The PDK used here is ASAP7 with modified .lib files: the timing, capacitance and power values were changed, while the .lef, .gds and wire RC files are unchanged. All results below are for the modified .lib, and differ from what the original PDK gives.

===== src/rtl/lsu_mem_adapter.sv =====
`default_nettype none
// ============================================================================
// Module   : lsu_mem_adapter
// Purpose  : Load/store adapter between the RV32I memory stage and a
//            zero-delay, big-endian, byte-addressed RAM. Each request takes
//            one valid/ready handshake. Loads are extracted and extended.
//            Byte and halfword stores are read-modify-write merged, because
//            the RAM only accepts full words.
// Revision : 1.0 - initial release
// ============================================================================
module lsu_mem_adapter #(
    parameter int dataW       = 32,
    parameter int RAMAddrSize = 16
) (
    input  logic                   clock,
    input  logic                   reset,
    input  logic                   req_valid,
    output logic                   req_ready,
    input  logic                   req_write,
    input  logic [2:0]             req_funct3,
    input  logic [31:0]            req_addr,
    input  logic [dataW-1:0]       req_wdata,
    output logic                   resp_valid,
    output logic [dataW-1:0]       resp_rdata,
    output logic                   resp_err,
    output logic [RAMAddrSize-1:0] ram_addr,
    output logic [dataW-1:0]       ram_wdata,
    output logic                   ram_we,
    input  logic [dataW-1:0]       ram_rdata
);

    localparam logic [1:0] c_IDLE  = 2'd0;
    localparam logic [1:0] c_READ  = 2'd1;
    localparam logic [1:0] c_WRITE = 2'd2;
    localparam logic [1:0] c_RESP  = 2'd3;

    localparam logic [2:0] c_F3_B  = 3'b000;
    localparam logic [2:0] c_F3_H  = 3'b001;
    localparam logic [2:0] c_F3_W  = 3'b010;
    localparam logic [2:0] c_F3_BU = 3'b100;
    localparam logic [2:0] c_F3_HU = 3'b101;

    logic [1:0]             state_q;
    logic [1:0]             state_d;
    logic                   write_q;
    logic [2:0]             funct3_q;
    logic [RAMAddrSize-1:0] addr_q;
    // Holds the raw store data until READ, then the merged word for WRITE.
    logic [dataW-1:0]       wdata_q;
    logic [dataW-1:0]       resp_rdata_q;
    logic                   resp_err_q;

    logic                   w_accept;
    logic                   w_addr_err;
    logic                   w_f3_err;
    logic                   w_req_err;
    logic [dataW-1:0]       w_load_data;
    logic [dataW-1:0]       w_merge_data;

    assign w_accept   = req_valid && (state_q == c_IDLE);
    assign w_addr_err = |req_addr[31:RAMAddrSize];
    assign w_req_err  = w_addr_err || w_f3_err;

    // Classify funct3 legality for the requested direction.
    always_comb begin
        w_f3_err = 1'b1;
        if (req_write) begin
            w_f3_err = !((req_funct3 == c_F3_B) || (req_funct3 == c_F3_H) ||
                         (req_funct3 == c_F3_W));
        end else begin
            w_f3_err = !((req_funct3 == c_F3_B)  || (req_funct3 == c_F3_H)  ||
                         (req_funct3 == c_F3_W)  || (req_funct3 == c_F3_BU) ||
                         (req_funct3 == c_F3_HU));
        end
    end

    // State register; an asynchronous reset aborts any transfer in flight.
    always_ff @(posedge clock or posedge reset) begin
        if (reset) begin
            state_q <= c_IDLE;
        end else begin
            state_q <= state_d;
        end
    end

    // Next-state selection: SW skips READ, sub-word stores do READ then WRITE.
    always_comb begin
        state_d = state_q;
        case (state_q)
            c_IDLE: begin
                if (w_accept) begin
                    if (w_req_err) begin
                        state_d = c_RESP;
                    end else if (req_write && (req_funct3 == c_F3_W)) begin
                        state_d = c_WRITE;
                    end else begin
                        state_d = c_READ;
                    end
                end
            end
            c_READ:  state_d = write_q ? c_WRITE : c_RESP;
            c_WRITE: state_d = c_RESP;
            c_RESP:  state_d = c_IDLE;
            default: state_d = c_IDLE;
        endcase
    end

    // Strobes decoded from registered state only, never from req_* inputs.
    always_comb begin
        req_ready  = (state_q == c_IDLE);
        resp_valid = (state_q == c_RESP);
        ram_we     = (state_q == c_WRITE);
    end

    // Big-endian extraction: the addressed byte sits in ram_rdata[31:24].
    always_comb begin
        w_load_data = '0;
        case (funct3_q)
            c_F3_B:  w_load_data = {{24{ram_rdata[31]}}, ram_rdata[31:24]};
            c_F3_BU: w_load_data = {24'd0, ram_rdata[31:24]};
            c_F3_H:  w_load_data = {{16{ram_rdata[31]}}, ram_rdata[31:16]};
            c_F3_HU: w_load_data = {16'd0, ram_rdata[31:16]};
            c_F3_W:  w_load_data = ram_rdata;
            default: w_load_data = '0;
        endcase
    end

    // Sub-word store merge: new data replaces the leading bytes of the old word.
    always_comb begin
        w_merge_data = ram_rdata;
        if (funct3_q == c_F3_H) begin
            w_merge_data = {wdata_q[15:0], ram_rdata[15:0]};
        end else begin
            w_merge_data = {wdata_q[7:0], ram_rdata[23:0]};
        end
    end

    // Request latching, store merge capture and response registers.
    always_ff @(posedge clock or posedge reset) begin
        if (reset) begin
            write_q      <= 1'b0;
            funct3_q     <= 3'd0;
            addr_q       <= '0;
            wdata_q      <= '0;
            resp_rdata_q <= '0;
            resp_err_q   <= 1'b0;
        end else begin
            case (state_q)
                c_IDLE: begin
                    if (w_accept) begin
                        write_q  <= req_write;
                        funct3_q <= req_funct3;
                        addr_q   <= req_addr[RAMAddrSize-1:0];
                        wdata_q  <= req_wdata;
                        if (w_req_err) begin
                            resp_rdata_q <= '0;
                            resp_err_q   <= 1'b1;
                        end
                    end
                end
                c_READ: begin
                    if (write_q) begin
                        wdata_q <= w_merge_data;
                    end else begin
                        resp_rdata_q <= w_load_data;
                        resp_err_q   <= 1'b0;
                    end
                end
                c_WRITE: begin
                    resp_rdata_q <= '0;
                    resp_err_q   <= 1'b0;
                end
                default: begin
                end
            endcase
        end
    end

    assign resp_rdata = resp_rdata_q;
    assign resp_err   = resp_err_q;
    assign ram_addr   = addr_q;
    assign ram_wdata  = wdata_q;

endmodule
`default_nettype wire


===== config.mk =====
export PLATFORM = asap7
export DESIGN_NAME = lsu_mem_adapter
export DESIGN_NICKNAME = d
export VERILOG_FILES = /design/src/rtl/lsu_mem_adapter.sv
export SDC_FILE = /design/constraint.sdc
export NUM_CORES = 1
export LEC_CHECK = 0
export BUFFER_PORTS_ARGS = -buffer_cell BUFx4_ASAP7_75t_R
export CAP_MARGIN = 20
export CORE_ASPECT_RATIO = 1.4
export CORE_MARGIN = 0.75
export CORE_UTILIZATION = 48
export CORNER = WC
export CTS_CLUSTER_DIAMETER = 40
export DETAILED_ROUTE_END_ITERATION = 8
export MAX_ROUTING_LAYER = M5
export PLACE_DENSITY = 0.79
export SLEW_MARGIN = 40
export SYNTH_ARGS = -nofsm -noshare
export SYNTH_HDL_FRONTEND = slang
export SYNTH_SLANG_ARGS = --single-unit
export WC_NLDM_LIB_FILES = /design/modified/asap7sc7p5t_AO_RVT_SS_nldm_211120.lib /design/modified/asap7sc7p5t_INVBUF_RVT_SS_nldm_220122.lib /design/modified/asap7sc7p5t_OA_RVT_SS_nldm_211120.lib /design/modified/asap7sc7p5t_SIMPLE_RVT_SS_nldm_211120.lib /design/modified/asap7sc7p5t_SEQ_RVT_SS_nldm_220123.lib

===== constraint.sdc =====
# times in ps, capacitances in fF
create_clock -name clock -period 510 [get_ports clock]
set_input_delay 25.5 -clock clock [delete_from_list [all_inputs] [get_ports clock]]
set_output_delay 25.5 -clock clock [all_outputs]
set_load 2 [all_outputs]

===== asap7_excerpts/config.mk =====
# Some lines of asap7/config.mk
# A value set with ?= is a default, which the design's own settings replace.
export DONT_USE_CELLS          = *x1p*_ASAP7* *xp*_ASAP7*
export DONT_USE_CELLS          += SDF* ICG*
export IO_PLACER_H             ?= M4
export IO_PLACER_V             ?= M5
export MIN_ROUTING_LAYER       ?= M2
export MIN_CLK_ROUTING_LAYER   ?= M4
export MAX_ROUTING_LAYER       ?= M7

===== asap7_excerpts/tech.lef =====
# Some lines of asap7/lef/asap7_tech_1x_201209.lef
LAYER M2
  TYPE ROUTING ;
  DIRECTION HORIZONTAL ;
  WIDTH 0.018 ;
  PITCH 0.045 0.036 ;
END M2
LAYER M3
  TYPE ROUTING ;
  DIRECTION VERTICAL ;
  PITCH 0.036 ;
  WIDTH 0.018 ;
END M3
LAYER M4
  TYPE ROUTING ;
  DIRECTION HORIZONTAL ;
  PITCH 0.048 ;
  WIDTH 0.024 ;
END M4
LAYER M5
  TYPE ROUTING ;
  DIRECTION VERTICAL ;
  PITCH 0.048 ;
  WIDTH 0.024 ;
END M5
LAYER M6
  TYPE ROUTING ;
  DIRECTION HORIZONTAL ;
  PITCH 0.064 ;
  WIDTH 0.032 ;
END M6
LAYER M7
  TYPE ROUTING ;
  DIRECTION VERTICAL ;
  PITCH 0.064 ;
  WIDTH 0.032 ;
  TYPE ROUTING ;
  DIRECTION VERTICAL ;
END M7
# Some lines of asap7/lef/asap7sc7p5t_28_R_1x_220121a.lef
SITE asap7sc7p5t
  CLASS CORE ;
  SIZE 0.054 BY 0.270 ;
END asap7sc7p5t

===== asap7_excerpts/setRC.tcl =====
# Some lines of asap7/setRC.tcl
# kohm/um and fF/um, for estimates until the routed wires are extracted.
set_layer_rc -layer M2 -resistance 4.62311E-02 -capacitance 1.84542E-01
set_layer_rc -layer M3 -resistance 3.63251E-02 -capacitance 1.53955E-01
set_layer_rc -layer M4 -resistance 2.03083E-02 -capacitance 1.89434E-01
set_layer_rc -layer M5 -resistance 1.93005E-02 -capacitance 1.71593E-01
set_layer_rc -layer M6 -resistance 1.18619E-02 -capacitance 1.76146E-01
set_layer_rc -layer M7 -resistance 1.25311E-02 -capacitance 1.47030E-01
set_wire_rc -signal -resistance 3.23151E-02 -capacitance 1.73323E-01
set_wire_rc -clock -resistance 5.13971E-02 -capacitance 1.44549E-01

===== asap7_excerpts/modified/cells.lib =====
/* Modified .lib (not the original ASAP7 values) */
/* Excerpt of the modified library that the flow read. It holds, for a selection of cell families,
   the type with the most instances after synthesis of the first run. It also covers part of the
   worst setup path after layout of the first run. Some of that path's arcs have their delay table,
   with only the index points near the path's slews and loads. Where several tables fit an arc's
   edges, the slowest sets its delay; tables that set no delay on this path are left out. Further
   tables are examples, with their first few index points only. All files have the units and
   conditions of the first. Everything else is left out. */
/* /design/modified/asap7sc7p5t_AO_RVT_SS_nldm_211120.lib (modified) */
library (asap7sc7p5t_AO_RVT_SS_nldm_211120) {
  delay_model : table_lookup;
  capacitive_load_unit (1,ff);
  leakage_power_unit : "1pW";
  time_unit : "1ps";
  voltage_unit : "1V";
  input_threshold_pct_fall : 50;
  input_threshold_pct_rise : 50;
  nom_voltage : 0.63;
  output_threshold_pct_fall : 50;
  output_threshold_pct_rise : 50;
  slew_lower_threshold_pct_fall : 10;
  slew_lower_threshold_pct_rise : 10;
  slew_upper_threshold_pct_fall : 90;
  slew_upper_threshold_pct_rise : 90;
  lu_table_template (delay_template_7x7_x1) {
    variable_1 : input_net_transition;
    variable_2 : total_output_net_capacitance;
  }
  power_lut_template (power_template_7x7_x1) {
    variable_1 : input_transition_time;
    variable_2 : total_output_net_capacitance;
  }
  cell (AO21x1_ASAP7_75t_R) {
    area : 0.08748;
    leakage_power () {
      value : 1898.73;
    }
    pin (Y) {
      direction : output;
      function : "(A1 * A2) + (B)";
      internal_power () {
        related_pin : "B";
        when : "(!A1 * !A2)";
        rise_power (power_template_7x7_x1) {
          index_1 ("5, 10, 20");
          index_2 ("0.72, 1.44");
          values ( \
            "0.105686, 0.109153", \
            "0.102625, 0.106226", \
            "0.0969962, 0.100183" \
          );
        }
      }
    }
    pin (A1) {
      direction : input;
      capacitance : 0.504216;
    }
    pin (A2) {
      direction : input;
      capacitance : 0.517687;
    }
    pin (B) {
      direction : input;
      capacitance : 0.518558;
    }
  }
  cell (AO32x1_ASAP7_75t_R) {
    area : 0.11664;
    pin (Y) {
      direction : output;
      function : "(A1 * A2 * A3) + (B1 * B2)";
      timing () {
        related_pin : "B2";
        timing_sense : positive_unate;
        timing_type : combinational;
        when : "(A1 * A2 * !A3 * B1)";
        cell_rise (delay_template_7x7_x1) {
          index_1 ("20, 40, 80");
          index_2 ("0.72, 1.44");
          values ( \
            "42.3623, 49.4596", \
            "48.1407, 55.2482", \
            "57.5203, 64.8497" \
          );
        }
      }
    }
    pin (A1) {
      direction : input;
      capacitance : 0.457638;
    }
    pin (A2) {
      direction : input;
      capacitance : 0.375197;
    }
    pin (A3) {
      direction : input;
      capacitance : 0.422531;
    }
    pin (B1) {
      direction : input;
      capacitance : 0.407084;
    }
    pin (B2) {
      direction : input;
      capacitance : 0.365632;
    }
  }
}
/* /design/modified/asap7sc7p5t_INVBUF_RVT_SS_nldm_220122.lib (modified) */
library (asap7sc7p5t_INVBUF_RVT_SS_nldm_211120) {
  lu_table_template (delay_template_7x7_x1) {
    variable_1 : input_net_transition;
    variable_2 : total_output_net_capacitance;
  }
  power_lut_template (power_template_7x7_x1) {
    variable_1 : input_transition_time;
    variable_2 : total_output_net_capacitance;
  }
  cell (BUFx2_ASAP7_75t_R) {
    area : 0.0729;
    leakage_power () {
      value : 2168.78;
    }
    pin (Y) {
      direction : output;
      function : "A";
    }
    pin (A) {
      direction : input;
      capacitance : 0.53689;
    }
  }
  cell (BUFx3_ASAP7_75t_R) {
    area : 0.08748;
    pin (Y) {
      direction : output;
      function : "A";
      timing () {
        related_pin : "A";
        timing_sense : positive_unate;
        timing_type : combinational;
        cell_rise (delay_template_7x7_x1) {
          index_1 ("80, 160");
          index_2 ("1.44, 2.88");
          values ( \
            "60.9706, 66.4765", \
            "79.8407, 85.8992" \
          );
        }
      }
    }
    pin (A) {
      direction : input;
      capacitance : 0.622969;
    }
  }
  cell (INVx1_ASAP7_75t_R) {
    area : 0.04374;
    leakage_power () {
      value : 1209.24;
    }
    pin (Y) {
      direction : output;
      function : "!A";
      timing () {
        related_pin : "A";
        timing_sense : negative_unate;
        timing_type : combinational;
        cell_rise (delay_template_7x7_x1) {
          index_1 ("5, 10, 20");
          index_2 ("0.72, 1.44");
          values ( \
            "13.1156, 19.3028", \
            "15.4513, 21.6811", \
            "20.0772, 26.438" \
          );
        }
      }
      internal_power () {
        related_pin : "A";
        rise_power (power_template_7x7_x1) {
          index_1 ("5, 10, 20");
          index_2 ("0.72, 1.44, 2.88");
          values ( \
            "0.101631, 0.1032, 0.104315", \
            "0.0987259, 0.100962, 0.102277", \
            "0.0953969, 0.096943, 0.0985906" \
          );
        }
      }
    }
    pin (A) {
      direction : input;
      capacitance : 0.520889;
    }
  }
}
/* /design/modified/asap7sc7p5t_OA_RVT_SS_nldm_211120.lib (modified) */
library (asap7sc7p5t_OA_RVT_SS_nldm_211120) {
  lu_table_template (delay_template_7x7_x1) {
    variable_1 : input_net_transition;
    variable_2 : total_output_net_capacitance;
  }
  cell (OA21x2_ASAP7_75t_R) {
    area : 0.10206;
    leakage_power () {
      value : 2470.72;
    }
    pin (Y) {
      direction : output;
      function : "(A1 * B) + (A2 * B)";
    }
    pin (A1) {
      direction : input;
      capacitance : 0.548915;
    }
    pin (A2) {
      direction : input;
      capacitance : 0.580929;
    }
    pin (B) {
      direction : input;
      capacitance : 0.568821;
    }
  }
  cell (OAI21x1_ASAP7_75t_R) {
    area : 0.11664;
    pin (Y) {
      direction : output;
      function : "(!A1 * !A2) + (!B)";
      timing () {
        related_pin : "A2";
        timing_sense : negative_unate;
        timing_type : combinational;
        cell_rise (delay_template_7x7_x1) {
          index_1 ("20, 40");
          index_2 ("0.72, 1.44, 2.88");
          values ( \
            "25.1543, 31.3323, 43.5167", \
            "30.6113, 37.5979, 50.3703" \
          );
        }
      }
    }
    pin (A1) {
      direction : input;
      capacitance : 1.10022;
    }
    pin (A2) {
      direction : input;
      capacitance : 0.935573;
    }
    pin (B) {
      direction : input;
      capacitance : 1.24929;
    }
  }
}
/* /design/modified/asap7sc7p5t_SIMPLE_RVT_SS_nldm_211120.lib (modified) */
library (asap7sc7p5t_SIMPLE_RVT_SS_nldm_211120) {
  lu_table_template (delay_template_7x7_x1) {
    variable_1 : input_net_transition;
    variable_2 : total_output_net_capacitance;
  }
  cell (AND3x1_ASAP7_75t_R) {
    area : 0.08748;
    leakage_power () {
      value : 1477.64;
    }
    pin (Y) {
      direction : output;
      function : "(A * B * C)";
      timing () {
        related_pin : "A";
        timing_sense : positive_unate;
        timing_type : combinational;
        cell_rise (delay_template_7x7_x1) {
          index_1 ("5, 10, 20");
          index_2 ("0.72, 1.44, 2.88");
          values ( \
            "49.1918, 58.1405, 73.6651", \
            "51.0486, 59.9445, 75.5136", \
            "55.3049, 64.227, 79.7851" \
          );
        }
      }
    }
    pin (A) {
      direction : input;
      capacitance : 0.422474;
    }
    pin (B) {
      direction : input;
      capacitance : 0.393572;
    }
    pin (C) {
      direction : input;
      capacitance : 0.392964;
    }
  }
  cell (NAND2x1_ASAP7_75t_R) {
    area : 0.08748;
    leakage_power () {
      value : 1030.1;
    }
    pin (Y) {
      direction : output;
      function : "(!A) + (!B)";
    }
    pin (A) {
      direction : input;
      capacitance : 0.776915;
    }
    pin (B) {
      direction : input;
      capacitance : 0.776533;
    }
  }
  cell (NAND2x2_ASAP7_75t_R) {
    area : 0.1458;
    pin (Y) {
      direction : output;
      function : "(!A) + (!B)";
      timing () {
        related_pin : "A";
        timing_sense : negative_unate;
        timing_type : combinational;
        cell_fall (delay_template_7x7_x1) {
          index_1 ("20, 40, 80");
          index_2 ("1.44, 2.88, 5.76, 11.52");
          values ( \
            "21.4498, 26.5728, 36.0424, 54.8233", \
            "26.7698, 32.9612, 43.7306, 62.7452", \
            "34.0105, 42.0919, 55.4364, 77.5732" \
          );
        }
      }
    }
    pin (A) {
      direction : input;
      capacitance : 1.50462;
    }
    pin (B) {
      direction : input;
      capacitance : 1.6052;
    }
  }
  cell (NOR2x1_ASAP7_75t_R) {
    area : 0.08748;
    leakage_power () {
      value : 1880.02;
    }
    pin (Y) {
      direction : output;
      function : "(!A * !B)";
      timing () {
        related_pin : "A";
        timing_sense : negative_unate;
        timing_type : combinational;
        cell_rise (delay_template_7x7_x1) {
          index_1 ("5, 10, 20");
          index_2 ("0.72, 1.44");
          values ( \
            "20.6382, 27.5203", \
            "23.0537, 29.9869", \
            "27.2353, 34.2203" \
          );
        }
      }
    }
    pin (A) {
      direction : input;
      capacitance : 0.996617;
    }
    pin (B) {
      direction : input;
      capacitance : 1.01299;
    }
  }
  cell (OR2x2_ASAP7_75t_R) {
    area : 0.08748;
    leakage_power () {
      value : 2568.56;
    }
    pin (Y) {
      direction : output;
      function : "(A) + (B)";
    }
    pin (A) {
      direction : input;
      capacitance : 0.487225;
    }
    pin (B) {
      direction : input;
      capacitance : 0.501426;
    }
  }
  cell (OR3x1_ASAP7_75t_R) {
    area : 0.08748;
    pin (Y) {
      direction : output;
      function : "(A) + (B) + (C)";
      timing () {
        related_pin : "A";
        timing_sense : positive_unate;
        timing_type : combinational;
        cell_fall (delay_template_7x7_x1) {
          index_1 ("40, 80");
          index_2 ("1.44, 2.88");
          values ( \
            "55.8889, 65.1853", \
            "66.0651, 75.5719" \
          );
        }
      }
    }
    pin (A) {
      direction : input;
      capacitance : 0.565654;
    }
    pin (B) {
      direction : input;
      capacitance : 0.52623;
    }
    pin (C) {
      direction : input;
      capacitance : 0.526767;
    }
  }
  cell (TIEHIx1_ASAP7_75t_R) {
    area : 0.04374;
    leakage_power () {
      value : 1.24137;
    }
    pin (H) {
      direction : output;
      function : "1";
    }
  }
}
/* /design/modified/asap7sc7p5t_SEQ_RVT_SS_nldm_220123.lib (modified) */
library (asap7sc7p5t_SEQ_RVT_SS_nldm_220123) {
  lu_table_template (delay_template_7x7) {
    variable_1 : input_net_transition;
    variable_2 : total_output_net_capacitance;
  }
  power_lut_template (passive_power_template_7x1) {
    variable_1 : input_transition_time;
  }
  cell (DFFASRHQNx1_ASAP7_75t_R) {
    area : 0.37908;
    leakage_power () {
      value : 4965.44;
    }
    pin (QN) {
      direction : output;
      function : "IQN";
      timing () {
        related_pin : "CLK";
        timing_sense : non_unate;
        timing_type : rising_edge;
        cell_rise (delay_template_7x7) {
          index_1 ("20, 40, 80, 160");
          index_2 ("2.88, 5.76, 11.52");
          values ( \
            "112.866, 137.411, 180.082", \
            "120.476, 145.031, 187.77", \
            "132.469, 157.023, 199.751", \
            "149.421, 173.958, 216.687" \
          );
        }
      }
    }
    pin (CLK) {
      direction : input;
      capacitance : 0.425302;
      internal_power () {
        when : "(!D * !RESETN * !SETN * !QN)";
        rise_power (passive_power_template_7x1) {
          index_1 ("5, 10");
          values ( \
            "0.256844, 0.254942" \
          );
        }
      }
    }
    pin (D) {
      direction : input;
      capacitance : 0.517255;
    }
    pin (RESETN) {
      direction : input;
      capacitance : 0.689944;
    }
    pin (SETN) {
      direction : input;
      capacitance : 1.00588;
    }
    ff (IQN,IQNN) {
      clear : "!SETN";
      clocked_on : "CLK";
      next_state : "!D";
      preset : "!RESETN";
    }
  }
}

(results with the modified .lib)
==> Word-level counts from Yosys, hierarchy flattened <==
Cells that the tools add are included.
{ "totals": {"register_bits": 87, "latchBits": 0, "mem_bits_rw": 0, "mem_bits_ro": 0, "input_bits": 103, "output_inout_bits": 84, "mem_count": 0} }
{ "classes": {"n_addsub": 0, "mul": 0, "div": 0, "magnitude_cmp": 0, "eq_ne": 15, "shifts": 0, "mux": 19, "bitwise": 0, "n_reduce_logical": 18} }
{ "op_table": {"columns": ["op", "count"], "rows": [
  ["$mux W32", 6],
  ["$pmux W32 S5", 1],
  ["$pmux W32 S3", 1],
  ["$pmux W32 S2", 1],
  ["$reduce_or A16 Y1", 1],
  ["$eq A3 B3 Y1 const B", 4],
  ["$pmux W2 S4", 1],
  ["$eq A3 B1 Y1 const B", 2],
  ["$eq A3 B2 Y1 const B", 2],
  ["$logic_not A3 Y1", 2],
  ["$mux W2", 3],
  ["$logic_or A1 B1 Y1", 5],
  ["$mux W1", 5],
  ["$eq A2 B2 Y1 const B", 2],
  ["$ne A2 B1 Y1 const B", 2],
  ["$ne A2 B2 Y1 const B", 2],
  ["$reduce_and A4 Y1", 1],
  ["$pmux W1 S3", 1],
  ["$reduce_and A3 Y1", 1],
  ["$reduce_bool A3 Y1", 1],
  ["$eq A2 B1 Y1 const B", 1],
  ["$logic_and A1 B1 Y1", 2],
  ["$logic_not A1 Y1", 2],
  ["$logic_not A2 Y1", 1],
  ["2 further kinds", 2]
]} }

==> Depth between registers and ports, before layout <==
Gate-level depths: netlist of the first run.
{ "depth": {"depth_word": 11, "mapped_depth": 8, "mapped_depth_nobuf": 4} }

==> Least setup slack after synthesis of the first run <==
Ideal clock, no wire load.
{ "synth_timing": {"path_type": "register to register", "startpoint": "register funct3_q[1]", "endpoint": "register resp_rdata_q[15] (netlist: resp_rdata[15])", "setup_ps": 38.0, "arrival_ps": 502.1, "path_slack_ps": -30.2, "path_stages_with_launch": 8, "n_path_buf": 3, "synth_period_minus_slack_ps": 540.2, "cell_sequence": "DFFASRHQNx1 -> INVx1 -> AND3x1 -> BUFx2 -> BUFx3 -> AO21x1 -> AO32x1 -> BUFx2"} }
{ "synth_via": {"elab_chain_cells": 4, "elab_cells_between_ends": 8, "cone_classes": "4 x eq/ne; 3 x mux; 1 x reduce/logical"} }
{ "synth_lines": {"columns": ["element", "line", "source"], "rows": [
  ["start, declared", "46", "logic [2:0] funct3_q;"],
  ["start signal, assigned", "152", "funct3_q <= req_funct3;"],
  ["$eq A3 B2 Y1 (tied with other cells)", "118", "case (funct3_q)"],
  ["$pmux W32 S5 (*)", "118", null],
  ["$mux W32 (*)", "162", "if (write_q) begin"],
  ["$pmux W32 S3 (*)", "148", "case (state_q)"],
  ["end signal, assigned", "165", "resp_rdata_q <= w_load_data;"],
  ["end, declared", "50", "logic [dataW-1:0] resp_rdata_q;"]
]} }
Mark *: on every way between the ends. The rest lies on a longest branch, timed or not. The select of a mux whose other input is x is not followed.
A chain may end at the register's enable or synchronous reset.

==> Final worst setup path of the first run <==
{ "layout_timing": {"startpoint": "register state_q[1]", "endpoint": "register resp_rdata_q[23] (netlist: resp_rdata[23])"} }
{ "layout_via": {"elab_chain_cells": 4, "elab_cells_between_ends": 10, "cone_classes": "5 x eq/ne; 1 x mux; 4 x reduce/logical"} }
{ "layout_lines": {"columns": ["element", "line", "source"], "rows": [
  ["start, declared", "43", "logic [1:0] state_q;"],
  ["start signal, assigned", "80", "state_q <= c_IDLE;"],
  ["start signal, assigned", "82", "state_q <= state_d;"],
  ["$logic_not A2 Y1", "60, 148", null],
  ["$logic_and A1 B1 Y1", "60", "assign w_accept = req_valid && (state_q == c_IDLE);"],
  ["$ne A2 B1 Y1 (no source line)", null, null],
  ["$reduce_and A4 Y1 (no source line)", null, null]
]} }
Several ways; a longest one is shown, not always the timed one.

==> The excerpt's cells in the synthesized netlist of the first run <==
{ "synth_cells_by_type": {"columns": ["cell", "count", "total_area_um2"], "rows": [
  ["INVx1", 100, 4.374],
  ["DFFASRHQNx1", 87, 32.980],
  ["AO21x1", 72, 6.299],
  ["BUFx2", 56, 4.082],
  ["AO32x1", 32, 3.732],
  ["OA21x2", 32, 3.266],
  ["AND3x1", 26, 2.274],
  ["OR2x2", 20, 1.750],
  ["NAND2x1", 10, 0.875],
  ["BUFx3", 7, 0.612],
  ["OAI21x1", 2, 0.233],
  ["NOR2x1", 2, 0.175],
  ["OR3x1", 2, 0.175],
  ["NAND2x2", 1, 0.146],
  ["TIEHIx1", 1, 0.044],
  ["other types (14)", 108, 13.997],
  ["total", 558, 75.014]
]} }

==> Slew, load and delay along the final worst setup path of the first run <==
Extracted parasitics: loads include the wires, and delays are computed at the effective capacitance, not at the whole load.
{ "layout_path_start": {"path_type": "register to register", "launch_clock_arrival_ps": 137.6} }
{ "layout_arcs": {"columns": ["cell", "arc", "edge_in_out", "wire_delay_in_ps", "in_slew_ps", "fanout", "load_cap_fF", "arc_delay_ps"], "rows": [
  ["DFFASRHQNx1", "CLK->QN", "rise->rise", 0.0, 49.1, 6, 5.09, 141.9],
  ["BUFx3", "A->Y", "rise->rise", 0.3, 104.4, 2, 2.25, 69.9],
  ["NAND2x2", "A->Y", "rise->fall", 0.2, 28.9, 4, 3.20, 30.5],
  ["OR3x1", "A->Y", "fall->fall", 0.1, 41.5, 2, 2.15, 60.8],
  ["OAI21x1", "A2->Y", "fall->rise", 0.2, 34.9, 2, 1.91, 40.0],
  ["BUFx6f", "A->Y", "rise->rise", 0.1, 58.9, 32, 17.50, 72.6],
  ["AO32x1", "B2->Y", "rise->rise", 8.5, 76.9, 1, 0.86, 58.2]
]} }
{ "layout_path_end": {"arrival_ps": 620.9, "required_ps": 617.6, "path_slack_ps": -3.3} }

(results with the modified .lib)
==> results.txt, run 1 <==
Final WS setup -> -3.34 ps
Net switching power -> 0.000382 W
Skew-Pair Late Insertion Delay -> 140 ps
I/O Buffers -> 186
Congestion Overflow GR -> 0
Synth Flop Type -> DFFASRHQNx1
Yosys cell types -> 29
Worst-margin pin slew -> 182 ps
CP Class -> flop to flop
Vias per cell -> 6.59
Die Span X -> 12.1 um
P_leak -> 1470 nW
Max-Cap Viols -> 0
Vias in the first global route -> 6693
#FFs+latches synth -> 87
Wirelength, routed -> 2.12 mm
Max rail drop VDD -> 6.22 mV
M4 wire length -> 254 um
Sw frac -> 0.341
Reg power frac -> 0.288
Post-Place Worst Slack -> -6.78 ps
CTS buffer count -> 9
Post-Synthesis Cells -> 558
Combinational power share -> 0.626
Reg clk slew, reported paths -> 52 ps
Largest net degree at the start of global routing -> 49
Crit Path Max Fanout -> 32
Power Dens Cells -> 10200 nW/um^2
Yosys Warn Count -> 1
Failing checks -> negative setup slack
Multi-input logic area -> 32.5 sq um
Die area -> 197 sq um
Crit share post-route -> 1.01
HP Start -> ram_rdata[3]
Area Overhead vs Synth -> 46.4%
Row count -> 54
Hold Violations, Final -> 0
I/O Pins -> 187
Fill cells -> 752
Layout cell share with drive strength beyond 1 -> 0.473
Leading area contributor after synthesis -> DFFASRHQNx1
WL per Instance -> 2.06 um
RSZ-0062 raised after global routing -> true
Residual DRC count -> 0
Req. time, crit path -> 618 ps
Mapped Area -> 75.0 sq um
Total track usage -> 0.168
Clock Skews -> 9.13 ps
Root buf cell -> BUFx4
Worst R2R Start -> state_q[1]
Power Total -> 0.00112 W
DP HPWL -> 1.55 mm
Ys async rst share -> 1.00
H-tree levels -> 3
Reg area -> 33.0 sq um
Crit path time final -> 513 ps
Most frequent cell after synthesis -> INVx1
Post-route ant nets -> 0
Setup violations, final -> 11
Antenna diode count -> 0
First-pass GRT wire length -> 3.26 mm
Crit. End Element -> flop
Top cell type's share of synthesized area -> 0.440
DRT iter0 DRCs -> 171
Clk sink count -> 87
Slowest stage cell, crit path -> DFFASRHQNx1
Status -> complete, but fails checks
Post-route core utilization -> 0.715
Via count -> 6766
M2 WL -> 608 um
Max-slew violation count -> 0
DIE HEIGHT -> 16.3 um
CP max stage delay -> 142 ps
Initial Util -> 0.489
Post-synth top cells -> 100 x INVx1, 87 x DFFASRHQNx1, 72 x AO21x1, 56 x BUFx2
Hold WC Path Type -> input pin to flop
Core area -> 154 sq um
Startpoint types -> flop
Nets -> 1019
Setup TNS -> -19.0 ps
Synth area leaders -> DFFASRHQNx1 44%, AO21x1 8.4%, INVx1 5.8%
Crit path launch -> state_q[1]
Clk pwr share -> 0.086
Mean Syn Cell Area -> 0.134 sq um
M3 Wirelength -> 1.13 mm
Fmax -> 1950 MHz
CTS tree -> done
Int Pwr -> 0.000736 W
Arr. time, crit path -> 621 ps
Max Root-Sink Buffers -> 2
Routability cong. -> 0.672
Slew margin rel. -> 0.432
First-pass detailed-route iteration total -> 4
Worst-path cell chain -> BUFx3 > NAND2x2 > OR3x1 > OAI21x1 > BUFx6f > AO32x1
Sequential area share after synthesis -> 0.440
[metrics by stage]
step,hold WS [ps],instance area [sq um],cells
final,6.85,110,1027
after global routing,0.325,110,1027
after CTS,3.30,107,1011
after detailed placement,93.4,98.5,900
after global placement,92.4,98.3,897
after floorplan,44.0,79.1,644
[kinds of logic (layout without fill, tap and decap cells)]
| kind of cell | Yosys count | after routing | synth area share |
|---|---|---|---|
| other | 1 | 87 | 0.000583 |
| AO/OA/AOI/OAI | 197 | 197 | 0.300 |
| flip-flops | 87 | 87 | 0.440 |
| buffers and inverters | 170 | 445 | 0.133 |
| AND/OR/NAND/NOR | 103 | 103 | 0.127 |
[state kept, by name (all words and copies together) (netlist names)]
register	cells
funct3_q	3
write_q	1
ram_wdata	32
resp_err	1
resp_rdata	32
ram_addr	16
state_q	2
[critical path, delay by kind of cell, from the launching register on]
family,cells,cell delay [ps]
flip-flops,1,142
AND/OR/NAND/NOR,2,91
AO/OA/AOI/OAI,2,98
buffers and inverters,2,143
[cells in the final DEF (no fill, tap or decap), types with 9 or more instances in the layout]
master,n
OR2x2,20
OR4x1,12
AOI21x1,9
INVx1,96
AND2x2,9
AND4x1,16
TIEHIx1,87
NAND2x1,9
OA211x2,9
OA21x2,32
AND3x1,26
AO32x1,32
AO21x1,72
DFFASRHQNx1,87
BUFx2,119
BUFx4,196
[routing by layer]
metal	track usage	share of wire
M6	-	0
M4	0.0412	0.12
M5	0.0491	0.058
M3	0.289	0.53
M2	0.247	0.29
M7	-	0
[path summary, 6_finish.rpt]
| kind | end | slack (ps) | cells past startpoint |
|---|---|---|---|
| setup reg to reg | resp_rdata[23] | -3 | 6 |
| min in group asynchronous | ram_addr[8] | 30 | 5 |
| setup / recovery | resp_rdata[23] | -3 | 6 |
| hold reg to reg | ram_wdata[26] | 93 | 1 |
| max in group asynchronous | ram_wdata[16] | 242 | 8 |
| hold / removal | ram_wdata[3] | 7 | 4 |
[power by group through the flow]
| stage | logic, W | clock network [W] | registers, W |
|---|---|---|---|
| after CTS | 0.000661 | 0.0000960 | 0.000322 |
| after global routing | 0.000726 | 0.000102 | 0.000326 |
| after detailed placement | 0.000632 | 0 | 0.000330 |
| final | 0.000700 | 0.0000967 | 0.000322 |
| after global placement | 0.000625 | 0 | 0.000328 |
| after floorplan | 0.000453 | 0 | 0.000321 |
[cell type report]
class / count / share of cell area
sequential: 87 / 0.300
clock buffer: 10 / 0.0102
timing repair buffer: 331 / 0.287
clock inverter: 4 / 0.00252
tie: 87 / 0.0347
inverter: 100 / 0.0409
tap: 108 / 0.0287
multi-input combinational: 300 / 0.296
[repair_timing]
item | 4_1_cts | 5_1_grt
endpoints found under the hold margin | 123 | 8
setup endpoints to repair | 52 | 64
pin swaps | 9 | 26
resized for setup | 3 | 17
hold buffers | 91 | 6
cloned | 1 | 4
setup buffers | 5 | 3
Note: power is estimated with default switching activity, not from simulation.
==> run 2: changes to the inputs <==
--- a/config.mk
+++ b/config.mk
@@ -5,7 +5,6 @@
 export SDC_FILE = /design/constraint.sdc
 export NUM_CORES = 1
 export LEC_CHECK = 0
-export BUFFER_PORTS_ARGS = -buffer_cell BUFx4_ASAP7_75t_R
 export CAP_MARGIN = 20
 export CORE_ASPECT_RATIO = 1.4
 export CORE_MARGIN = 0.75
@@ -13,8 +12,9 @@
 export CORNER = WC
 export CTS_CLUSTER_DIAMETER = 40
 export DETAILED_ROUTE_END_ITERATION = 8
+export DONT_BUFFER_PORTS = 1
 export MAX_ROUTING_LAYER = M5
-export PLACE_DENSITY = 0.79
+export PLACE_DENSITY = 0.68
 export SLEW_MARGIN = 40
 export SYNTH_ARGS = -nofsm -noshare
 export SYNTH_HDL_FRONTEND = slang
(results with the modified .lib)
==> run 2 against run 1 <==
  * The flow still finishes with violations (negative setup slack)
  * First-iteration DRC count decreased by 33%
  * Via count down 0.10%
  * Critical endpoint is now resp_rdata[3]
  * Die area is the same
  * Critical path type unchanged
  * Largest power group unchanged
  * Clock power up 12%
  * Hold slack got worse by 1.1 ps
==> results.txt, run 2 (synthesis results as in run 1) <==
Int Pwr -> 0.000632 W
Reg power frac -> 0.320
CTS tree -> done
Die area -> 197 sq um
Final hold slack -> 5.70 ps
Skew-Pair Late Insertion Delay -> 139 ps
DIE HEIGHT -> 16.3 um
RSZ-0062 raised after global routing -> true
DP HPWL -> 1.47 mm
First-pass GRT wire length -> 3.12 mm
Crit share post-route -> 1.01
Routability cong. -> 0.682
Slew margin rel. -> 0.542
Via count -> 6759
Clk pwr share -> 0.107
Max Root-Sink Buffers -> 2
Status -> complete, but fails checks
Worst R2R Start -> state_q[0]
Req. time, crit path -> 617 ps
Setup violations, final -> 1
Worst-margin pin slew -> 147 ps
Setup TNS -> -3.34 ps
Antenna diode count -> 0
Post-route cell area -> 101 sq um
Reg clk slew, reported paths -> 53 ps
Post-route ant nets -> 0
First-pass detailed-route iteration total -> 4
Largest net degree at the start of global routing -> 42
Hold Violations, Final -> 0
H-tree levels -> 3
Total track usage -> 0.163
Residual DRC count -> 0
HP Start -> req_wdata[26]
Crit path time final -> 513 ps
Area after DPL -> 80.2 sq um
Non-Filler Instances -> 979
Initial Util -> 0.489
Net switching power -> 0.000374 W
Vias in the first global route -> 6066
Sw frac -> 0.372
Max-Cap Viols -> 0
Fmax -> 1950 MHz
Final WS setup -> -3.34 ps
Hold WC Path Type -> input pin to flop
DRT iter0 DRCs -> 114
Arr. time, crit path -> 621 ps
Inst Count DP -> 715
Commonest non-fill, non-tap cell in the layout -> BUFx2
P_leak -> 1190 nW
Area Overhead vs Synth -> 34.8%
Root buf cell -> BUFx4
Clock Skews -> 9.42 ps
Nets -> 969
Max-slew violation count -> 0
Power Total -> 0.00101 W
Failing checks -> negative setup slack
Startpoint types -> flop
Crit Path Max Fanout -> 9
Fill cells -> 779
Layout cell share with drive strength beyond 1 -> 0.448
Wirelength, routed -> 2.18 mm
Crit. End Element -> flop
Vias per cell -> 6.90
I/O Pins -> 187
Power Dens Cells -> 9970 nW/um^2
Clk sink count -> 87
CP Class -> flop to flop
CTS buffer count -> 9
Core area -> 154 sq um
Crit path launch -> state_q[0]
I/O Buffers -> 0
WL per Instance -> 2.23 um
Max rail drop VDD -> 5.20 mV
Row count -> 54
Most frequent cells in the layout -> 246 x BUFx2, 95 x INVx1, 87 x DFFASRHQNx1, 87 x TIEHIx1, 72 x AO21x1
Combinational power share -> 0.573
Die Span X -> 12.1 um
Congestion Overflow GR -> 0
-- run 2: worst max-delay path, cell delays in order (launching register included) --
cell         delay [ps]
DFFASRHQNx1         126
BUFx3                65
NAND2x2              32
OR3x1                57
OAI21x1              67
BUFx3                82
AO22x1               54
-- run 2: layout make-up --
type | instances | area (sq um) | area share
Tap cell | 108 | 3.15 | 0.0312
Sequential cell | 87 | 33.0 | 0.326
Inverter | 100 | 4.52 | 0.0447
Clock buffer | 11 | 1.30 | 0.0128
Clock inverter | 5 | 0.379 | 0.00375
Timing Repair Buffer | 281 | 22.6 | 0.224
Multi-Input combinational cell | 300 | 32.4 | 0.320
Tie cell | 87 | 3.81 | 0.0376
-- run 2: layer usage --
metal  up-vias  track usage  wire (um)
M1        2430            -          -
M5           0       0.0487        134
M3         616        0.276       1150
M4         130       0.0484        262
M2        3583        0.238        636
M6           0            -          0
M7           -            -          0
-- run 2: through the flow --
stage / utilization / setup slack [ps]
floorplan: - / -2.81
global placement: 0.518 / -4.28
detailed placement: 0.522 / -17.5
CTS: 0.610 / -0.223
global route: 0.658 / -16.1
finish: 0.658 / -3.34
-- run 2: power groups by stage --
stage                     Combinational (W)  Sequential, W  Clock [W]
after CTS                          0.000529       0.000321   0.000108
after global placement             0.000473       0.000328          0
final                              0.000577       0.000322   0.000108
after floorplan                    0.000453       0.000321          0
after detailed placement           0.000482       0.000329          0
after global routing               0.000599       0.000326   0.000114
-- run 2: path summary, 6_finish.rpt --
check / end / slack (ps) / cells after the start
worst max-delay path: resp_rdata[3] / -3 / 6
worst max register to register: resp_rdata[3] / -3 / 6
worst min register to register: ram_wdata[26] / 92 / 1
max in group asynchronous: ram_wdata[5] / 376 / 6
worst min-delay path: ram_wdata[26] / 6 / 5
min in group asynchronous: resp_rdata[5] / 17 / 5
-- run 2: repair_timing --
item,4_1_cts,5_1_grt
setup endpoints to repair,62,84
setup buffers,5,4
gates cloned,3,3
pin swaps,1,17
hold buffers,150,81
endpoints found under the hold margin,156,52
resized for setup,10,19
==> run 3: changes to the inputs <==
--- a/config.mk
+++ b/config.mk
@@ -7,14 +7,14 @@
 export LEC_CHECK = 0
 export CAP_MARGIN = 20
 export CORE_ASPECT_RATIO = 1.4
-export CORE_MARGIN = 0.75
-export CORE_UTILIZATION = 48
+export CORE_MARGIN = 1.2
+export CORE_UTILIZATION = 57
 export CORNER = WC
 export CTS_CLUSTER_DIAMETER = 40
 export DETAILED_ROUTE_END_ITERATION = 8
 export DONT_BUFFER_PORTS = 1
 export MAX_ROUTING_LAYER = M5
-export PLACE_DENSITY = 0.68
+export PLACE_DENSITY = 0.78
 export SLEW_MARGIN = 40
 export SYNTH_ARGS = -nofsm -noshare
 export SYNTH_HDL_FRONTEND = slang
(results with the modified .lib)
==> run 3 against run 2 <==
  * The flow now finishes without violations
  * Wire length rose by 3.4%
  * Flip-flop and latch count did not move
  * Largest cell class unchanged
  * Cell count fell by 1.5%
  * Clock power fell by 5%
  * Critical path depth did not move
  * Combinational power fell by 1%
==> results.txt, run 3 (synthesis results as in run 1) <==
Status -> complete, no violations
CTS tree -> done
Commonest non-fill, non-tap cell in the layout -> BUFx2
Crit. End Element -> flop
H-tree levels -> 3
Core area -> 127 sq um
Fmax -> 1980 MHz
Largest net degree at the start of global routing -> 63
Crit path time final -> 506 ps
Setup violations, final -> 0
Reg clk slew, reported paths -> 56 ps
WL per Instance -> 2.34 um
CTS buffer count -> 9
Clock Skews -> 10.2 ps
Crit Path Max Fanout -> 15
Startpoint types -> flop
Vias per cell -> 7.08
Max rail drop VDD -> 3.63 mV
Post-Place Worst Slack -> 7.66 ps
Clk sink count -> 87
Worst-margin pin slew -> 193 ps
I/O Pins -> 187
First-pass GRT wire length -> 3.14 mm
Nets -> 964
Arr. time, crit path -> 611 ps
Congestion Overflow GR -> 0
Post-route ant nets -> 0
First-pass detailed-route iteration total -> 4
Max Root-Sink Buffers -> 2
I/O Buffers -> 0
Row count -> 49
Initial Util -> 0.590
Req. time, crit path -> 616 ps
Die area -> 193 sq um
Max-slew violation count -> 0
Skew-Pair Late Insertion Delay -> 141 ps
Power Dens Cells -> 10000 nW/um^2
Die Span X -> 12.1 um
Wirelength, routed -> 2.26 mm
Slew margin rel. -> 0.396
Area Overhead vs Synth -> 32.6%
Power Total -> 0.000996 W
Routability cong. -> 0.657
Setup TNS -> 0 ps
Vias in the first global route -> 5985
DP HPWL -> 1.50 mm
Root buf cell -> BUFx4
Final WS setup -> 4.48 ps
Crit share post-route -> 0.991
Total track usage -> 0.165
Via count -> 6828
DRT iter0 DRCs -> 183
Max-Cap Viols -> 0
CP Class -> flop to flop
Hold Violations, Final -> 0
DIE HEIGHT -> 16.0 um
Hold WC Path Type -> input pin to flop
P_leak -> 1170 nW
Area after DPL -> 79.8 sq um
Most frequent cells in the layout -> 253 x BUFx2, 94 x INVx1, 87 x DFFASRHQNx1, 87 x TIEHIx1, 72 x AO21x1
Post-route cell area -> 99.5 sq um
Layout cell share with drive strength beyond 1 -> 0.445
Residual DRC count -> 0
RSZ-0062 raised after global routing -> true
Antenna diode count -> 0
run 3: worst paths after layout:
check / start / to / slack [ps] / cells after the start
min in group asynchronous: reset / resp_rdata[29] / 28 / 5
worst max register to register: funct3_q[1] / resp_rdata[26] / 4 / 6
worst min register to register: ram_wdata[26] / ram_wdata[26] / 92 / 1
max in group asynchronous: reset / resp_rdata[23] / 380 / 5
worst max-delay path: funct3_q[1] / resp_rdata[26] / 4 / 6
worst min-delay path: req_wdata[9] / ram_wdata[9] / 6 / 4
run 3: where the power goes:
part           internal (W)  switching (W)
Sequential         0.000285      0.0000386
Clock             0.0000472      0.0000560
Combinational      0.000286       0.000282
Total              0.000618       0.000377
run 3: area by class of cell:
class	count	area [sq um]
Sequential cell	87	33.0
Multi-Input combinational cell	300	32.4
Fill cell	517	27.7
Timing Repair Buffer	276	21.3
Inverter	100	4.52
Tie cell	87	3.81
Tap cell	98	2.86
Clock buffer	10	1.09
Clock inverter	6	0.539
run 3: routing by layer:
| metal | wire (um) | track usage |
|---|---|---|
| M5 | 132 | 0.0504 |
| M2 | 583 | 0.231 |
| M6 | 0 | - |
| M4 | 323 | 0.0471 |
| M7 | 0 | - |
| M3 | 1220 | 0.284 |
run 3: what timing repair did:
| action | 4_1_cts | 5_1_grt |
|---|---|---|
| pin swaps | 0 | 20 |
| cloned | 0 | 1 |
| setup buffers | 0 | 5 |
| hold buffers | 147 | 84 |
| endpoints found under the hold margin | 149 | 56 |
| setup endpoints to repair | 5 | 68 |
run 3: through the flow:
stage	utilization	std cells	hold slack [ps]
after detailed placement	0.628	711	45.1
after CTS	0.726	874	-87.6
final	0.782	964	6.42
after global routing	0.782	964	-0.555
after floorplan	-	644	44.0
after global placement	0.625	708	44.3
run 3: worst max-delay path, cell delays in order (launching register included):
cell,delay [ps]
DFFASRHQNx1,130
BUFx2,75
AND3x1,72
BUFx4f,69
AO21x1,41
BUFx2,38
AO32x1,46
